## config.mk

```make
export PLATFORM = asap7
export DESIGN_NAME = rst_seq_sonata
export DESIGN_NICKNAME = d
export VERILOG_FILES = /design/src/rtl/rst_seq_sonata.sv
export SDC_FILE = /design/constraint.sdc
export NUM_CORES = 1
export LEC_CHECK = 0
export ABC_AREA = 1
export BUFFER_PORTS_ARGS = -buffer_cell BUFx2_ASAP7_75t_R
export CAP_MARGIN = 40
export CORE_MARGIN = 1
export CORE_UTILIZATION = 30
export CORNER = WC
export CTS_CLUSTER_SIZE = 30
export DETAILED_ROUTE_END_ITERATION = 8
export HOLD_SLACK_MARGIN = 3.0
export SLEW_MARGIN = 20
export SYNTH_ARGS = -nofsm -noshare
export SYNTH_HDL_FRONTEND = slang
export SYNTH_SLANG_ARGS = --single-unit
```

## constraint.sdc

```tcl
# times in ps, capacitances in fF
create_clock -name clk_sys_i -period 540 [get_ports clk_sys_i]
set_input_delay 27 -clock clk_sys_i [delete_from_list [all_inputs] [get_ports clk_sys_i]]
set_output_delay 27 -clock clk_sys_i [all_outputs]
set_load 0.5 [all_outputs]
```

## src/rtl/rst_seq_sonata.sv

```systemverilog
// Staged reset sequencer: synchronises PLL lock and the reset button, holds reset after lock,
// then releases NumStages active-low resets in order. Optional watchdog: RST_SEQ_WDOG_EN.
module rst_seq_sonata #(
    parameter int SysClkFreq     = 50_000_000,
    parameter int DebounceCycles = SysClkFreq / 1000,
    parameter int HoldCycles     = 1024,
    parameter int NumStages      = 3,
    parameter int StageGap       = 16,
    parameter int WdogCycles     = SysClkFreq
) (
    input  logic                 clk_sys_i,
    input  logic                 rst_sys_i,
    input  logic                 pll_locked_i,
    input  logic                 ext_rst_ni,
    input  logic                 sw_rst_req_i,
    input  logic                 wdog_kick_i,
    output logic [NumStages-1:0] rst_stage_no,
    output logic                 seq_done_o,
    output logic [1:0]           rst_cause_o,
    output logic [7:0]           lock_loss_cnt_o
);

    localparam int DB_W   = $clog2(DebounceCycles + 1);
    localparam int HOLD_W = $clog2(HoldCycles + 1);
    localparam int GAP_W  = $clog2(StageGap + 1);
    localparam logic [DB_W-1:0]   DB_LAST   = DB_W'(DebounceCycles - 1);
    localparam logic [HOLD_W-1:0] HOLD_LAST = HOLD_W'(HoldCycles - 1);
    localparam logic [GAP_W-1:0]  GAP_LAST  = GAP_W'(StageGap - 1);

    typedef enum logic [1:0] {S_WAIT_LOCK, S_HOLD, S_RELEASE, S_RUN} state_t;

    state_t                r_state;
    logic [1:0]            r_lock_sync;
    logic [1:0]            r_btn_sync;
    logic                  w_lock_s;
    logic                  w_btn_s;
    logic [DB_W-1:0]       r_db_cnt;
    logic                  r_db_armed;
    logic                  r_btn_press;
    logic [HOLD_W-1:0]     r_hold_cnt;
    logic [GAP_W-1:0]      r_gap_cnt;
    logic [NumStages-1:0]  w_stage_next;
    logic                  w_wdog_fire;

    assign w_lock_s     = r_lock_sync[1];
    assign w_btn_s      = r_btn_sync[1];
    assign w_stage_next = (rst_stage_no << 1) | NumStages'(1);

    always_ff @(posedge clk_sys_i) begin
        if (rst_sys_i) begin
            r_lock_sync <= '0;
            r_btn_sync  <= '0;
        end else begin
            r_lock_sync <= {r_lock_sync[0], pll_locked_i};
            r_btn_sync  <= {r_btn_sync[0], ext_rst_ni};
        end
    end

    // A press fires once per low run and re-arms only after the button is seen released.
    always_ff @(posedge clk_sys_i) begin
        if (rst_sys_i) begin
            r_db_cnt    <= '0;
            r_db_armed  <= 1'b0;
            r_btn_press <= 1'b0;
        end else if (w_btn_s) begin
            r_db_cnt    <= '0;
            r_db_armed  <= 1'b1;
            r_btn_press <= 1'b0;
        end else if (r_db_armed && (r_db_cnt == DB_LAST)) begin
            r_db_armed  <= 1'b0;
            r_btn_press <= 1'b1;
        end else begin
            r_btn_press <= 1'b0;
            if (r_db_armed) r_db_cnt <= r_db_cnt + DB_W'(1);
        end
    end

`ifdef RST_SEQ_WDOG_EN
    localparam int WD_W = $clog2(WdogCycles + 1);
    localparam logic [WD_W-1:0] WD_LAST = WD_W'(WdogCycles - 1);
    logic [WD_W-1:0] r_wdog_cnt;

    always_ff @(posedge clk_sys_i) begin
        if (rst_sys_i) begin
            r_wdog_cnt <= '0;
        end else if ((r_state != S_RUN) || wdog_kick_i) begin
            r_wdog_cnt <= '0;
        end else if (r_wdog_cnt != WD_LAST) begin
            r_wdog_cnt <= r_wdog_cnt + WD_W'(1);
        end
    end

    assign w_wdog_fire = (r_state == S_RUN) && !wdog_kick_i && (r_wdog_cnt == WD_LAST);
`else
    logic w_unused_wdog;
    assign w_unused_wdog = wdog_kick_i & (WdogCycles > 0);
    assign w_wdog_fire   = 1'b0;
`endif

    always_ff @(posedge clk_sys_i) begin
        if (rst_sys_i) begin
            r_state         <= S_WAIT_LOCK;
            rst_stage_no    <= '0;
            seq_done_o      <= 1'b0;
            rst_cause_o     <= 2'd0;
            lock_loss_cnt_o <= 8'd0;
            r_hold_cnt      <= '0;
            r_gap_cnt       <= '0;
        end else if (r_state == S_WAIT_LOCK) begin
            rst_stage_no <= '0;
            seq_done_o   <= 1'b0;
            if (w_lock_s) begin
                r_state    <= S_HOLD;
                r_hold_cnt <= '0;
            end
        end else if (!w_lock_s) begin
            r_state      <= S_WAIT_LOCK;
            rst_stage_no <= '0;
            seq_done_o   <= 1'b0;
            rst_cause_o  <= 2'd1;
            if (lock_loss_cnt_o != 8'hFF) lock_loss_cnt_o <= lock_loss_cnt_o + 8'd1;
        end else if (w_wdog_fire || r_btn_press || sw_rst_req_i) begin
            r_state      <= S_HOLD;
            r_hold_cnt   <= '0;
            rst_stage_no <= '0;
            seq_done_o   <= 1'b0;
            rst_cause_o  <= w_wdog_fire ? 2'd3 : 2'd2;
        end else begin
            case (r_state)
                S_HOLD: begin
                    if (r_hold_cnt == HOLD_LAST) begin
                        rst_stage_no <= NumStages'(1);
                        r_gap_cnt    <= '0;
                        if (NumStages == 1) begin
                            r_state    <= S_RUN;
                            seq_done_o <= 1'b1;
                        end else begin
                            r_state <= S_RELEASE;
                        end
                    end else begin
                        r_hold_cnt <= r_hold_cnt + HOLD_W'(1);
                    end
                end
                S_RELEASE: begin
                    if (r_gap_cnt == GAP_LAST) begin
                        rst_stage_no <= w_stage_next;
                        r_gap_cnt    <= '0;
                        if (&w_stage_next) begin
                            r_state    <= S_RUN;
                            seq_done_o <= 1'b1;
                        end
                    end else begin
                        r_gap_cnt <= r_gap_cnt + GAP_W'(1);
                    end
                end
                default: ;
            endcase
        end
    end

endmodule

```

# Word level (Yosys, flattened, before mapping)

Index checks and enable logic that the tools add are counted.

Equal/unequal tests: 15
Bitwise gates (word level): 4
Muxes and demuxes: 25
Reduce and logical (&&, ||, !) cells: 17
Add/sub/neg operators: 4

Operator list:

| cell                  | count |
|---|---|
| $mux 11               | 6 |
| $mux 2                | 9 |
| $add 16x1->16 const B | 1 |
| $eq 16x16->1 const B  | 1 |
| $ne 5x5->1 const B    | 3 |
| $add 11x1->11 const B | 1 |
| $eq 11x10->1 const B  | 1 |
| $mux 5                | 2 |
| $pmux 5 s2            | 1 |
| $reduce_and 5->1      | 2 |
| $reduce_and 3->1      | 3 |
| $add 8x1->8 const B   | 1 |
| $ne 8x8->1 const B    | 1 |
| $mux 3                | 2 |
| $ne 2x2->1 const B    | 3 |
| $pmux 3 s2            | 1 |
| $reduce_and 2->1      | 3 |
| $add 5x1->5 const B   | 1 |
| $eq 5x4->1 const B    | 1 |
| $ne 5x1->1 const B    | 1 |
| $not 1->1             | 4 |
| $pmux 2 s2            | 1 |
| $reduce_and 4->1      | 1 |
| $reduce_bool 2->1     | 2 |
| 11 further kinds      | 13 |

Word-level logic and storage cells: 77
Input bits: 6
Flip-flop bits (word level): 54

# Depth between registers and ports, before layout

Gate-level depths: netlist (run 1).

Word-level depth: 7
Depth in mapped cells: 9
Depth with buffers taken out: 9

# Worst setup path after synthesis (run 1)

No wires, ideal clock.

Kind: register to register
Start: register r_db_cnt[9]
End: register r_db_cnt[1]
Arrival: 355.0 ps
Stages on the path, launching flop included: 8
Clock period less this slack: 383.2 ps
Setup slack: 156.8 ps
Cells stage by stage: DFFHQNx1 -> INVx1 -> AND3x1 -> AND3x1 -> AOI21x1 -> BUFx3 -> AOI21x1 -> OA21x2

Cells in the longest elaborated chain, start to end: 4

Ends and longest elaborated chain:

| what                       | RTL line | text |
|---|---|---|
| start: declaration         | 37       | `logic [DB_W-1:0] r_db_cnt;` |
| start signal: assignment   | 74       | `if (r_db_armed) r_db_cnt <= r_db_cnt + DB_W'(1);` |
| $eq 16x16->1               | 69       | `end else if (r_db_armed && (r_db_cnt == DB_LAST)) begin` |
| $logic_and 1x1->1          | 69       |  |
| $not 1->1 (no line)        | --       |  |
| $reduce_and 2->1 (no line) | --       |  |

Every way passes these cells.
A chain may end at the register's enable or synchronous reset.

# Worst setup path after layout (run 1)

Start: register r_state[1]
End: register r_hold_cnt[10]

Cells in the longest elaborated chain, start to end: 3
Elaborated cells on any way between the ends: 6

Ends and longest elaborated chain:

| what                                                             | RTL line | text |
|---|---|---|
| start: declaration                                               | 32       | `state_t r_state;` |
| start signal: assignment                                         | 102      | `r_state <= S_WAIT_LOCK;` |
| start signal: assignment                                         | 113      | `r_state <= S_HOLD;` |
| start signal: assignment                                         | 117      | `r_state <= S_WAIT_LOCK;` |
| $eq 2x1->1 / $logic_not 2->1 (equally long branches)             | 129, 109 |  |
| $reduce_bool 3->1 (no line) / $ne 3x3->1 (equally long branches) | --       |  |
| $reduce_and 3->1 (no line)                                       | --       |  |
| end signal: assignment                                           | 141      | `r_hold_cnt <= r_hold_cnt + HOLD_W'(1);` |
| end: declaration                                                 | 40       | `logic [HOLD_W-1:0] r_hold_cnt;` |

Several ways; a longest one is shown, not always the timed one.

==> metrics.md, run 1 <==
| Metric | Value |
|---|---|
| Setup TNS | `0 ps` |
| DP Area | `50.27 sq um` |
| Die X | `14.46 um` |
| Crit path max-delay family | `buffers and inverters` |
| Clk slew on worst S/H paths | `49 ps` |
| Area of the multi-input gates | `27.16 sq um` |
| Syn avg cell area | `0.1179 sq um` |
| GR Overflow Total | `0` |
| Clock latency on the worst-skew pair | `88 ps` |
| Worst setup path class | `reg -> reg` |
| Final hold vios | `0` |
| Layout Skew | `6.540 ps` |
| Register area | `15.75 sq um` |
| Required time worst endpoint | `605 ps` |
| Clock Tree Root | `BUFx4` |
| R2r setup slk | `66 ps` |
| Final instance area | `51.38 sq um` |
| Slew Viols, Final | `0` |
| Max Fclk | `2110 MHz` |
| Num rows | `45` |
| WL final | `755 um` |
| Pre-antenna DRT Iters | `2` |
| HPWL Detailed | `579.2 um` |
| Number of global-route vias before repair | `3,012` |
| Die area | `209.1 sq um` |
| Net count reported at finish | `428` |
| #FFs+latches synth | `54` |
| Total CTS buffers | `5` |
| Worst r2r dst | `r_hold_cnt[10]` |
| Crit path max fanout | `11` |
| Crit path buffers/inverters | `3` |
| Worst vdd ir | `1554 uV` |
| Vias/cell | `5.901` |
| First-pass GRT wire length | `1293 um` |
| Post-synth cell types | `26` |
| Slowest cell delay on critical path | `115 ps` |
| Slew @ Worst Pin | `224.2 ps` |
| Startpoint Class | `flop` |
| Filler cell count | `715` |
| Mapped Cells | `395` |
| Inserted Diodes | `0` |
| WHS Endpoint | `r_db_cnt[2]` |
| CP Cell Sequence | `INVx1 -> NOR2x1 -> INVx1 -> AOI21x1 -> OAI21x1 -> BUFx2 -> NAND2x1 -> AOI21x1` |
| Final Cycle Share | `0.8776` |
| DRC viols | `0` |
| Via count | `3,027` |
| DR iter-0 viols | `23` |
| Core ar. | `150.9 sq um` |
| ANT nets after route | `0` |
| Worst hold stages | `4` |
| CTS tree | `done` |
| IO Count | `20` |
| Area grow syn2layout | `10.33%` |
| PwrDens | `4092 nW/um^2` |
| Max Cap Violations | `0` |
| GRT Total Usage | `0.04602` |
| Status | `completed` |
| RR Startpoint | `r_state[1]` |
| Post-Syn Area | `46.57 sq um` |
| Initial core utilization | `0.3086` |
| Worst path arrival time | `539 ps` |
| Worst reg2reg path depth | `8` |
| Hold Crit Class | `in -> reg` |
| WL/cell | `1.472 um` |
| Clk sink count | `54` |
| Final weighted congestion in routability-driven placement | `0.5234` |
| Final Setup Violations | `0` |
| Die Height | `14.46 um` |
| Share of cells above drive strength 1 | `0.2128` |
| Critical-path top delay cell | `DFFHQNx1` |
| Largest net degree at the start of global routing | `21` |
| H-tree depth reported by CTS | `2` |
| Critical Path End Type | `flop` |
| Synth warn | `1` |
| Sequential area share after synthesis | `0.3381` |
| Headroom to the max-slew limit | `0.2994` |
| Final min period | `473.9 ps` |
| Syn Nets | `401` |
| Finished Core Util | `0.3405` |
| Port bufs | `18` |
| Leak | `0.5950 uW` |
| RSZ-0062 raised after global routing | `no` |
| Worst-case clock buffer depth | `2` |
| Worst hold start | `rst_sys_i` |
area by class of cell:
type	instances	share of cell area
Clock buffer	5	0.009932
Sequential cell	54	0.3065
Tap cell	90	0.05108
Clock inverter	3	0.005959
Inverter	69	0.05959
Timing Repair Buffer	27	0.03831
Multi-Input combinational cell	265	0.5287
worst min-delay path: stages:
cell and delay [ps]:
BUFx2 28, NOR2x1 34, OAI21x1 16, NOR2x1 13
Yosys cell counts:
cell      count  area, sq um
AND2x2       22        1.925
AND3x1       20        1.750
AND4x1        4       0.4082
AO21x1       11       0.9623
AOI211x1      2       0.3499
AOI21x1      42        4.899
BUFx2         5       0.3645
BUFx3         1      0.08748
BUFx6f        1       0.1458
DFFHQNx1     54        15.75
INVx1        66        2.887
INVx2         3       0.1750
NAND2x1      53        4.636
NAND2x2       2       0.2916
NAND3x1       7        1.123
NOR2x1       43        3.762
NOR2x2        4       0.5832
NOR3x1        4       0.6415
OA211x2       1       0.1166
OA21x2       17        1.735
OAI21x1      21        2.449
OR3x1         4       0.3499
OR4x1         1       0.1021
OR5x1         1       0.1166
XNOR2x2       1       0.1604
XOR2x2        5       0.8019
routing by layer:
metal / GRT usage / routed length (um) / up-vias
M1: - / - / 1307
M2: 0.1031 / 331 / 1632
M3: 0.09480 / 379 / 68
M4: 0.01339 / 28 / 20
M5: 0.01120 / 15 / 0
M6: 0 / 0 / 0
M7: 0 / 0 / -
worst max-delay path by stage:
stage / startpoint / end / slack (ps) / cells past startpoint
3_5_place_dp: r_hold_cnt[0] / r_hold_cnt[10] / 69 / 8
6_report: r_state[1] / r_hold_cnt[10] / 66 / 8
2_1_floorplan: r_db_cnt[9] / r_db_cnt[1] / 157 / 7
3_3_place_gp: r_state[1] / r_hold_cnt[10] / 74 / 8
4_1_cts: r_state[1] / r_hold_cnt[10] / 59 / 8
5_1_grt: r_hold_cnt[0] / r_hold_cnt[3] / 36 / 8
power breakdown:
part           total, uW  internal [uW]  leakage, uW  switching, uW
clock               49.1           16.2       0.0136           32.8
combinational       54.6           19.4        0.444           34.8
sequential           107            101        0.138           5.20
total                210            137        0.595           72.8
registers in the layout, indices dropped and copies added, names as in the netlist:
signal           flops
r_db_cnt            16
r_hold_cnt          11
lock_loss_cnt_o      8
r_gap_cnt            5
rst_stage_no         3
r_btn_sync           2
r_lock_sync          2
r_state              2
rst_cause_o          2
r_btn_press          1
r_db_armed           1
seq_done_o           1
kinds of logic after synthesis:
kind of cell | Yosys count | synth area share
AOI/OAI and AO/OA | 94 | 0.2257
buffers and inverters | 76 | 0.07858
DFF | 54 | 0.3381
and+or+nand+nor | 165 | 0.3369
xor gates and xnor gates | 6 | 0.02066
placed cells by master, fill, tap and decap left out, drive strengths merged:
master,count
INV,72
NAND2,55
DFFHQN,54
NOR2,47
AOI21,42
BUF,32
AND2,22
OAI21,21
AND3,20
OA21,17
AO21,11
NAND3,7
XOR2,5
NOR3,4
AND4,4
OR3,4
AOI211,2
XNOR2,1
OR5,1
OR4,1
OA211,1
metrics by stage:
step	hold slack [ps]	std cells	setup slack [ps]	power (uW)
after floorplan	37.99	395	156.8	155.9
after global routing	8.252	513	36.41	218.4
final	5.871	513	66.12	210.3
after CTS	6.800	513	58.99	212.5
after detailed placement	64.85	501	68.85	165.4
after global placement	64.84	501	73.70	164.7
timing repair:
item | 4_1_cts | 5_1_grt
endpoints found under the hold margin | 2 | 0
hold buffers | 4 | 0
resized for setup | 0 | 0
setup buffers | 0 | 0
Power figures use the tool's default switching activity.
==> run 2, diff against run 1 <==
BUFFER_PORTS_ARGS = -buffer_cell BUFx4_ASAP7_75t_R   (was -buffer_cell BUFx2_ASAP7_75t_R)
==> metrics.md, run 2 (synthesis gave the netlist of run 1 again) <==
| Metric | Value |
|---|---|
| Core ar. | `150.9 sq um` |
| Initial core utilization | `0.3086` |
| WL/cell | `1.424 um` |
| Worst setup path class | `reg -> reg` |
| Final weighted congestion in routability-driven placement | `0.5270` |
| Required time worst endpoint | `604 ps` |
| Setup Fix Bufs, Post-CTS | `0` |
| Startpoint Class | `flop` |
| Slew @ Worst Pin | `123.5 ps` |
| Vias/cell | `5.888` |
| PwrDens | `4045 nW/um^2` |
| Port bufs | `18` |
| Worst-case clock buffer depth | `2` |
| Headroom to the max-slew limit | `0.6141` |
| First-pass GRT wire length | `1273 um` |
| Worst vdd ir | `1241 uV` |
| Hold WS | `15.18 ps` |
| Layout Skew | `7.189 ps` |
| Setup TNS | `0 ps` |
| CTS tree | `done` |
| Share of cells above drive strength 1 | `0.2183` |
| M3 routed WL | `377 um` |
| GR Overflow Total | `0` |
| HPWL Detailed | `559.9 um` |
| Total CTS buffers | `5` |
| Final Cycle Share | `0.8659` |
| Critical Path End Type | `flop` |
| Worst path arrival time | `532 ps` |
| Pre-antenna DRT Iters | `2` |
| ANT nets after route | `0` |
| Die X | `14.46 um` |
| Die area | `209.1 sq um` |
| Clk sink count | `54` |
| Crit path max fanout | `8` |
| Clock latency on the worst-skew pair | `88 ps` |
| Biggest regs | `r_db_cnt: 16 flops, r_hold_cnt: 11 flops, lock_loss_cnt_o: 8 flops` |
| M4 Routed Length | `25 um` |
| Max Cap Violations | `0` |
| GRT Total Usage | `0.04460` |
| Die Height | `14.46 um` |
| DRC viols | `0` |
| Clock Tree Root | `BUFx4` |
| Num rows | `45` |
| Clk slew on worst S/H paths | `50 ps` |
| Leak | `0.6278 uW` |
| Commonest cells after routing, fill and taps aside | `66 x INVx1, 54 x DFFHQNx1, 53 x NAND2x1, 43 x NOR2x1, 42 x AOI21x1` |
| IO Count | `20` |
| Number of global-route vias before repair | `2,945` |
| Area grow syn2layout | `12.43%` |
| Slowest cell delay on critical path | `116 ps` |
| Max Fclk | `2139 MHz` |
| Max reg flops | `16` |
| Final Setup Violations | `0` |
| Largest net degree at the start of global routing | `23` |
| Hold Crit Class | `in -> reg` |
| Status | `completed` |
| Slew Viols, Final | `0` |
| Wl on M2 | `317 um` |
| Critical-path top delay cell | `DFFHQNx1` |
| Commonest non-fill, non-tap cell in the layout | `INVx1` |
| WL final | `735 um` |
| DR iter-0 viols | `71` |
| Biggest register | `r_db_cnt` |
| H-tree depth reported by CTS | `2` |
| Via count | `3,038` |
| Final hold vios | `0` |
| CP Cell Sequence | `INVx1 -> NOR2x1 -> INVx1 -> AOI21x1 -> OAI21x1 -> BUFx2 -> NAND2x1 -> AOI21x1` |
| Inserted Diodes | `0` |
| Net count reported at finish | `431` |
| RSZ-0062 raised after global routing | `no` |
| Final min period | `467.6 ps` |
## run 2: per-stage QoR
stage / cell area (sq um) / setup WS (ps) / total power (uW) / instances / util
after floorplan: 46.57 / 156.8 / 155.9 / 395 / -
after global placement: 50.87 / 85.53 / 166.8 / 502 / 0.3371
after detailed placement: 50.87 / 80.04 / 167.2 / 502 / 0.3371
after CTS: 52.24 / 69.60 / 213.7 / 515 / 0.3462
after global routing: 52.36 / 51.77 / 220.0 / 516 / 0.3470
final: 52.36 / 72.41 / 211.8 / 516 / 0.3470
## run 2: final timing paths
path	from	end	slack [ps]	cells past startpoint
worst max-delay path	r_state[1]	r_hold_cnt[4]	72	8
worst min-delay path	rst_sys_i	r_hold_cnt[2]	15	3
worst max register to register	r_state[1]	r_hold_cnt[4]	72	8
worst min register to register	r_lock_sync[0]	r_lock_sync[1]	74	1
## run 2: cell type report
type / instances / area, sq um
fill: 717 / 98.55
tap: 90 / 2.624
clock buffer: 5 / 0.5103
inverter: 69 / 3.062
sequential: 54 / 15.75
multi-input combinational: 265 / 27.16
clock inverter: 3 / 0.4957
timing repair buffer: 30 / 2.756
## run 2: metal layers
layer,GRT usage,share of wire
M7,0,0
M6,0,0
M5,0.01061,0.020
M4,0.01151,0.034
M3,0.09248,0.51
M2,0.1009,0.43
## run 2: critical path: cells and delay by family, from the launching register on
family,cells,cell delay (ps)
simple gates,2,62
buf+inv,3,150
compound gates,3,113
flops,1,116
## run 2: timing repair
action,4_1_cts,5_1_grt
resized for setup,0,0
hold buffers,5,0
endpoints found under the hold margin,17,0
## run 2: report_power, final
group / switching (uW) / internal [uW]
registers: 5.17 / 101
logic: 34.7 / 21.5
clock network: 32.4 / 16.1
==> run 3, diff against run 2 <==
PLACE_DENSITY = 0.47   (was default)
==> metrics.md, run 3 (synthesis gave the netlist of run 1 again) <==
| Metric | Value |
|---|---|
| Status | `completed` |
| Number of global-route vias before repair | `2,958` |
| Commonest non-fill, non-tap cell in the layout | `INVx1` |
| GRT Total Usage | `0.04969` |
| Slew Viols, Final | `0` |
| Area of the multi-input gates | `27.16 sq um` |
| Share of cells above drive strength 1 | `0.2146` |
| Biggest register | `r_db_cnt` |
| Critical Path End Type | `flop` |
| Total CTS buffers | `5` |
| Max Fclk | `2183 MHz` |
| Largest net degree at the start of global routing | `21` |
| Final weighted congestion in routability-driven placement | `0.5175` |
| Worst path arrival time | `521 ps` |
| CTS tree | `done` |
| Area grow syn2layout | `11.99%` |
| ANT nets after route | `0` |
| Leak | `0.6289 uW` |
| Num rows | `45` |
| IO Count | `20` |
| HPWL Detailed | `607.6 um` |
| Clk sink count | `54` |
| Net count reported at finish | `430` |
| Startpoint Class | `flop` |
| Worst-case clock buffer depth | `2` |
| Required time worst endpoint | `603 ps` |
| Hold Crit Class | `in -> reg` |
| Most Frequent Cell on Critical Path | `NAND2x1` |
| Final Cycle Share | `0.8483` |
| Headroom to the max-slew limit | `0.4206` |
| Final instance area | `52.15 sq um` |
| Layout Skew | `5.273 ps` |
| Worst vdd ir | `992.2 uV` |
| CP Cell Sequence | `NAND2x1 -> AND2x2 -> INVx1 -> OAI21x1 -> BUFx2 -> NAND2x1 -> AOI21x1` |
| Biggest regs | `r_db_cnt: 16 flops, r_hold_cnt: 11 flops, lock_loss_cnt_o: 8 flops` |
| Pre-antenna DRT Iters | `2` |
| Final hold vios | `0` |
| Wl on M2 | `373 um` |
| Slew @ Worst Pin | `185.4 ps` |
| M3 routed WL | `381 um` |
| Critical-path top delay cell | `DFFHQNx1` |
| WL final | `801 um` |
| Die Height | `14.46 um` |
| Vias/cell | `5.912` |
| WL/cell | `1.558 um` |
| Commonest cells after routing, fill and taps aside | `66 x INVx1, 54 x DFFHQNx1, 53 x NAND2x1, 43 x NOR2x1, 42 x AOI21x1` |
| H-tree depth reported by CTS | `2` |
| Filler cell count | `757` |
| RSZ-0062 raised after global routing | `no` |
| Initial core utilization | `0.3086` |
| Die area | `209.1 sq um` |
| Clock latency on the worst-skew pair | `86 ps` |
| Core ar. | `150.9 sq um` |
| Max Cap Violations | `0` |
| GR Overflow Total | `0` |
| Worst setup path class | `reg -> reg` |
| Crit path max fanout | `9` |
| PwrDens | `4159 nW/um^2` |
| Slowest cell delay on critical path | `113 ps` |
| Final min period | `458.1 ps` |
| Final Setup Violations | `0` |
| CTS resizes | `0` |
| M4 Routed Length | `23 um` |
| Max reg flops | `16` |
| Inserted Diodes | `0` |
| First-pass GRT wire length | `1357 um` |
| Via count | `3,039` |
| Clock Tree Root | `BUFx4` |
| DR iter-0 viols | `29` |
| Setup TNS | `0 ps` |
| DRC viols | `0` |
| Overall power | `216.9 uW` |
| Clk slew on worst S/H paths | `44 ps` |
| DP Area | `50.94 sq um` |
| Port bufs | `18` |
| Register area | `15.75 sq um` |
| Die X | `14.46 um` |
## run 3: changes by cell type in the layout (fill, tap and decap cells not counted), sizes merged
cell / delta
BUF: +1
CKINVDC: -1
INV: -2
## run 3: worst max-delay path, delay by kind of cell (launching register included)
| family | cells | cell delay [ps] |
|---|---|---|
| AO/OA/AOI/OAI | 2 | 92 |
| buffers and inverters | 2 | 98 |
| flip-flops | 1 | 113 |
| AND/OR/NAND/NOR | 3 | 129 |
## run 3: worst paths after layout
| kind | from | to | slack [ps] | depth (start not counted) |
|---|---|---|---|---|
| worst max-delay path | r_state[1] | r_hold_cnt[3] | 82 | 7 |
| worst min-delay path | rst_sys_i | r_db_cnt[0] | 10 | 4 |
| worst max register to register | r_state[1] | r_hold_cnt[3] | 82 | 7 |
| worst min register to register | r_lock_sync[0] | r_lock_sync[1] | 68 | 1 |
## run 3: repair_timing
action	4_1_cts	5_1_grt
hold buffers	3	1
setup buffers	0	0
hold endpoints to repair	2	1
## run 3: area by class of cell
cell class | count | share of cell area
Tap cell | 90 | 0.05032
Inverter | 69 | 0.05871
Multi-Input combinational cell | 265 | 0.5208
Sequential cell | 54 | 0.3019
Clock buffer | 7 | 0.01761
Timing Repair Buffer | 29 | 0.05060
## run 3: where the power goes
part           switching [uW]  internal, uW  leakage [uW]
Sequential               4.98           101         0.138
Combinational            34.9          20.5         0.474
Clock                    29.3          25.3        0.0167
## run 3: through the flow
stage               cells  utilization  setup WS, ps  hold slack, ps
floorplan             395            -         156.8           37.99
global placement      503       0.3376         83.18           72.09
detailed placement    503       0.3376         83.43           72.06
CTS                   513       0.3451         75.95           3.298
global route          514       0.3456         52.18           10.13
finish                514       0.3456         81.92           10.32
## run 3: metal layers
| layer | global-route usage | up-vias | share of wire |
|---|---|---|---|
| M1 | - | 1310 | - |
| M2 | 0.1184 | 1655 | 0.47 |
| M3 | 0.09480 | 58 | 0.48 |
| M4 | 0.01301 | 16 | 0.029 |
| M5 | 0.01591 | 0 | 0.027 |
| M6 | 0 | 0 | 0 |
| M7 | 0 | - | 0 |
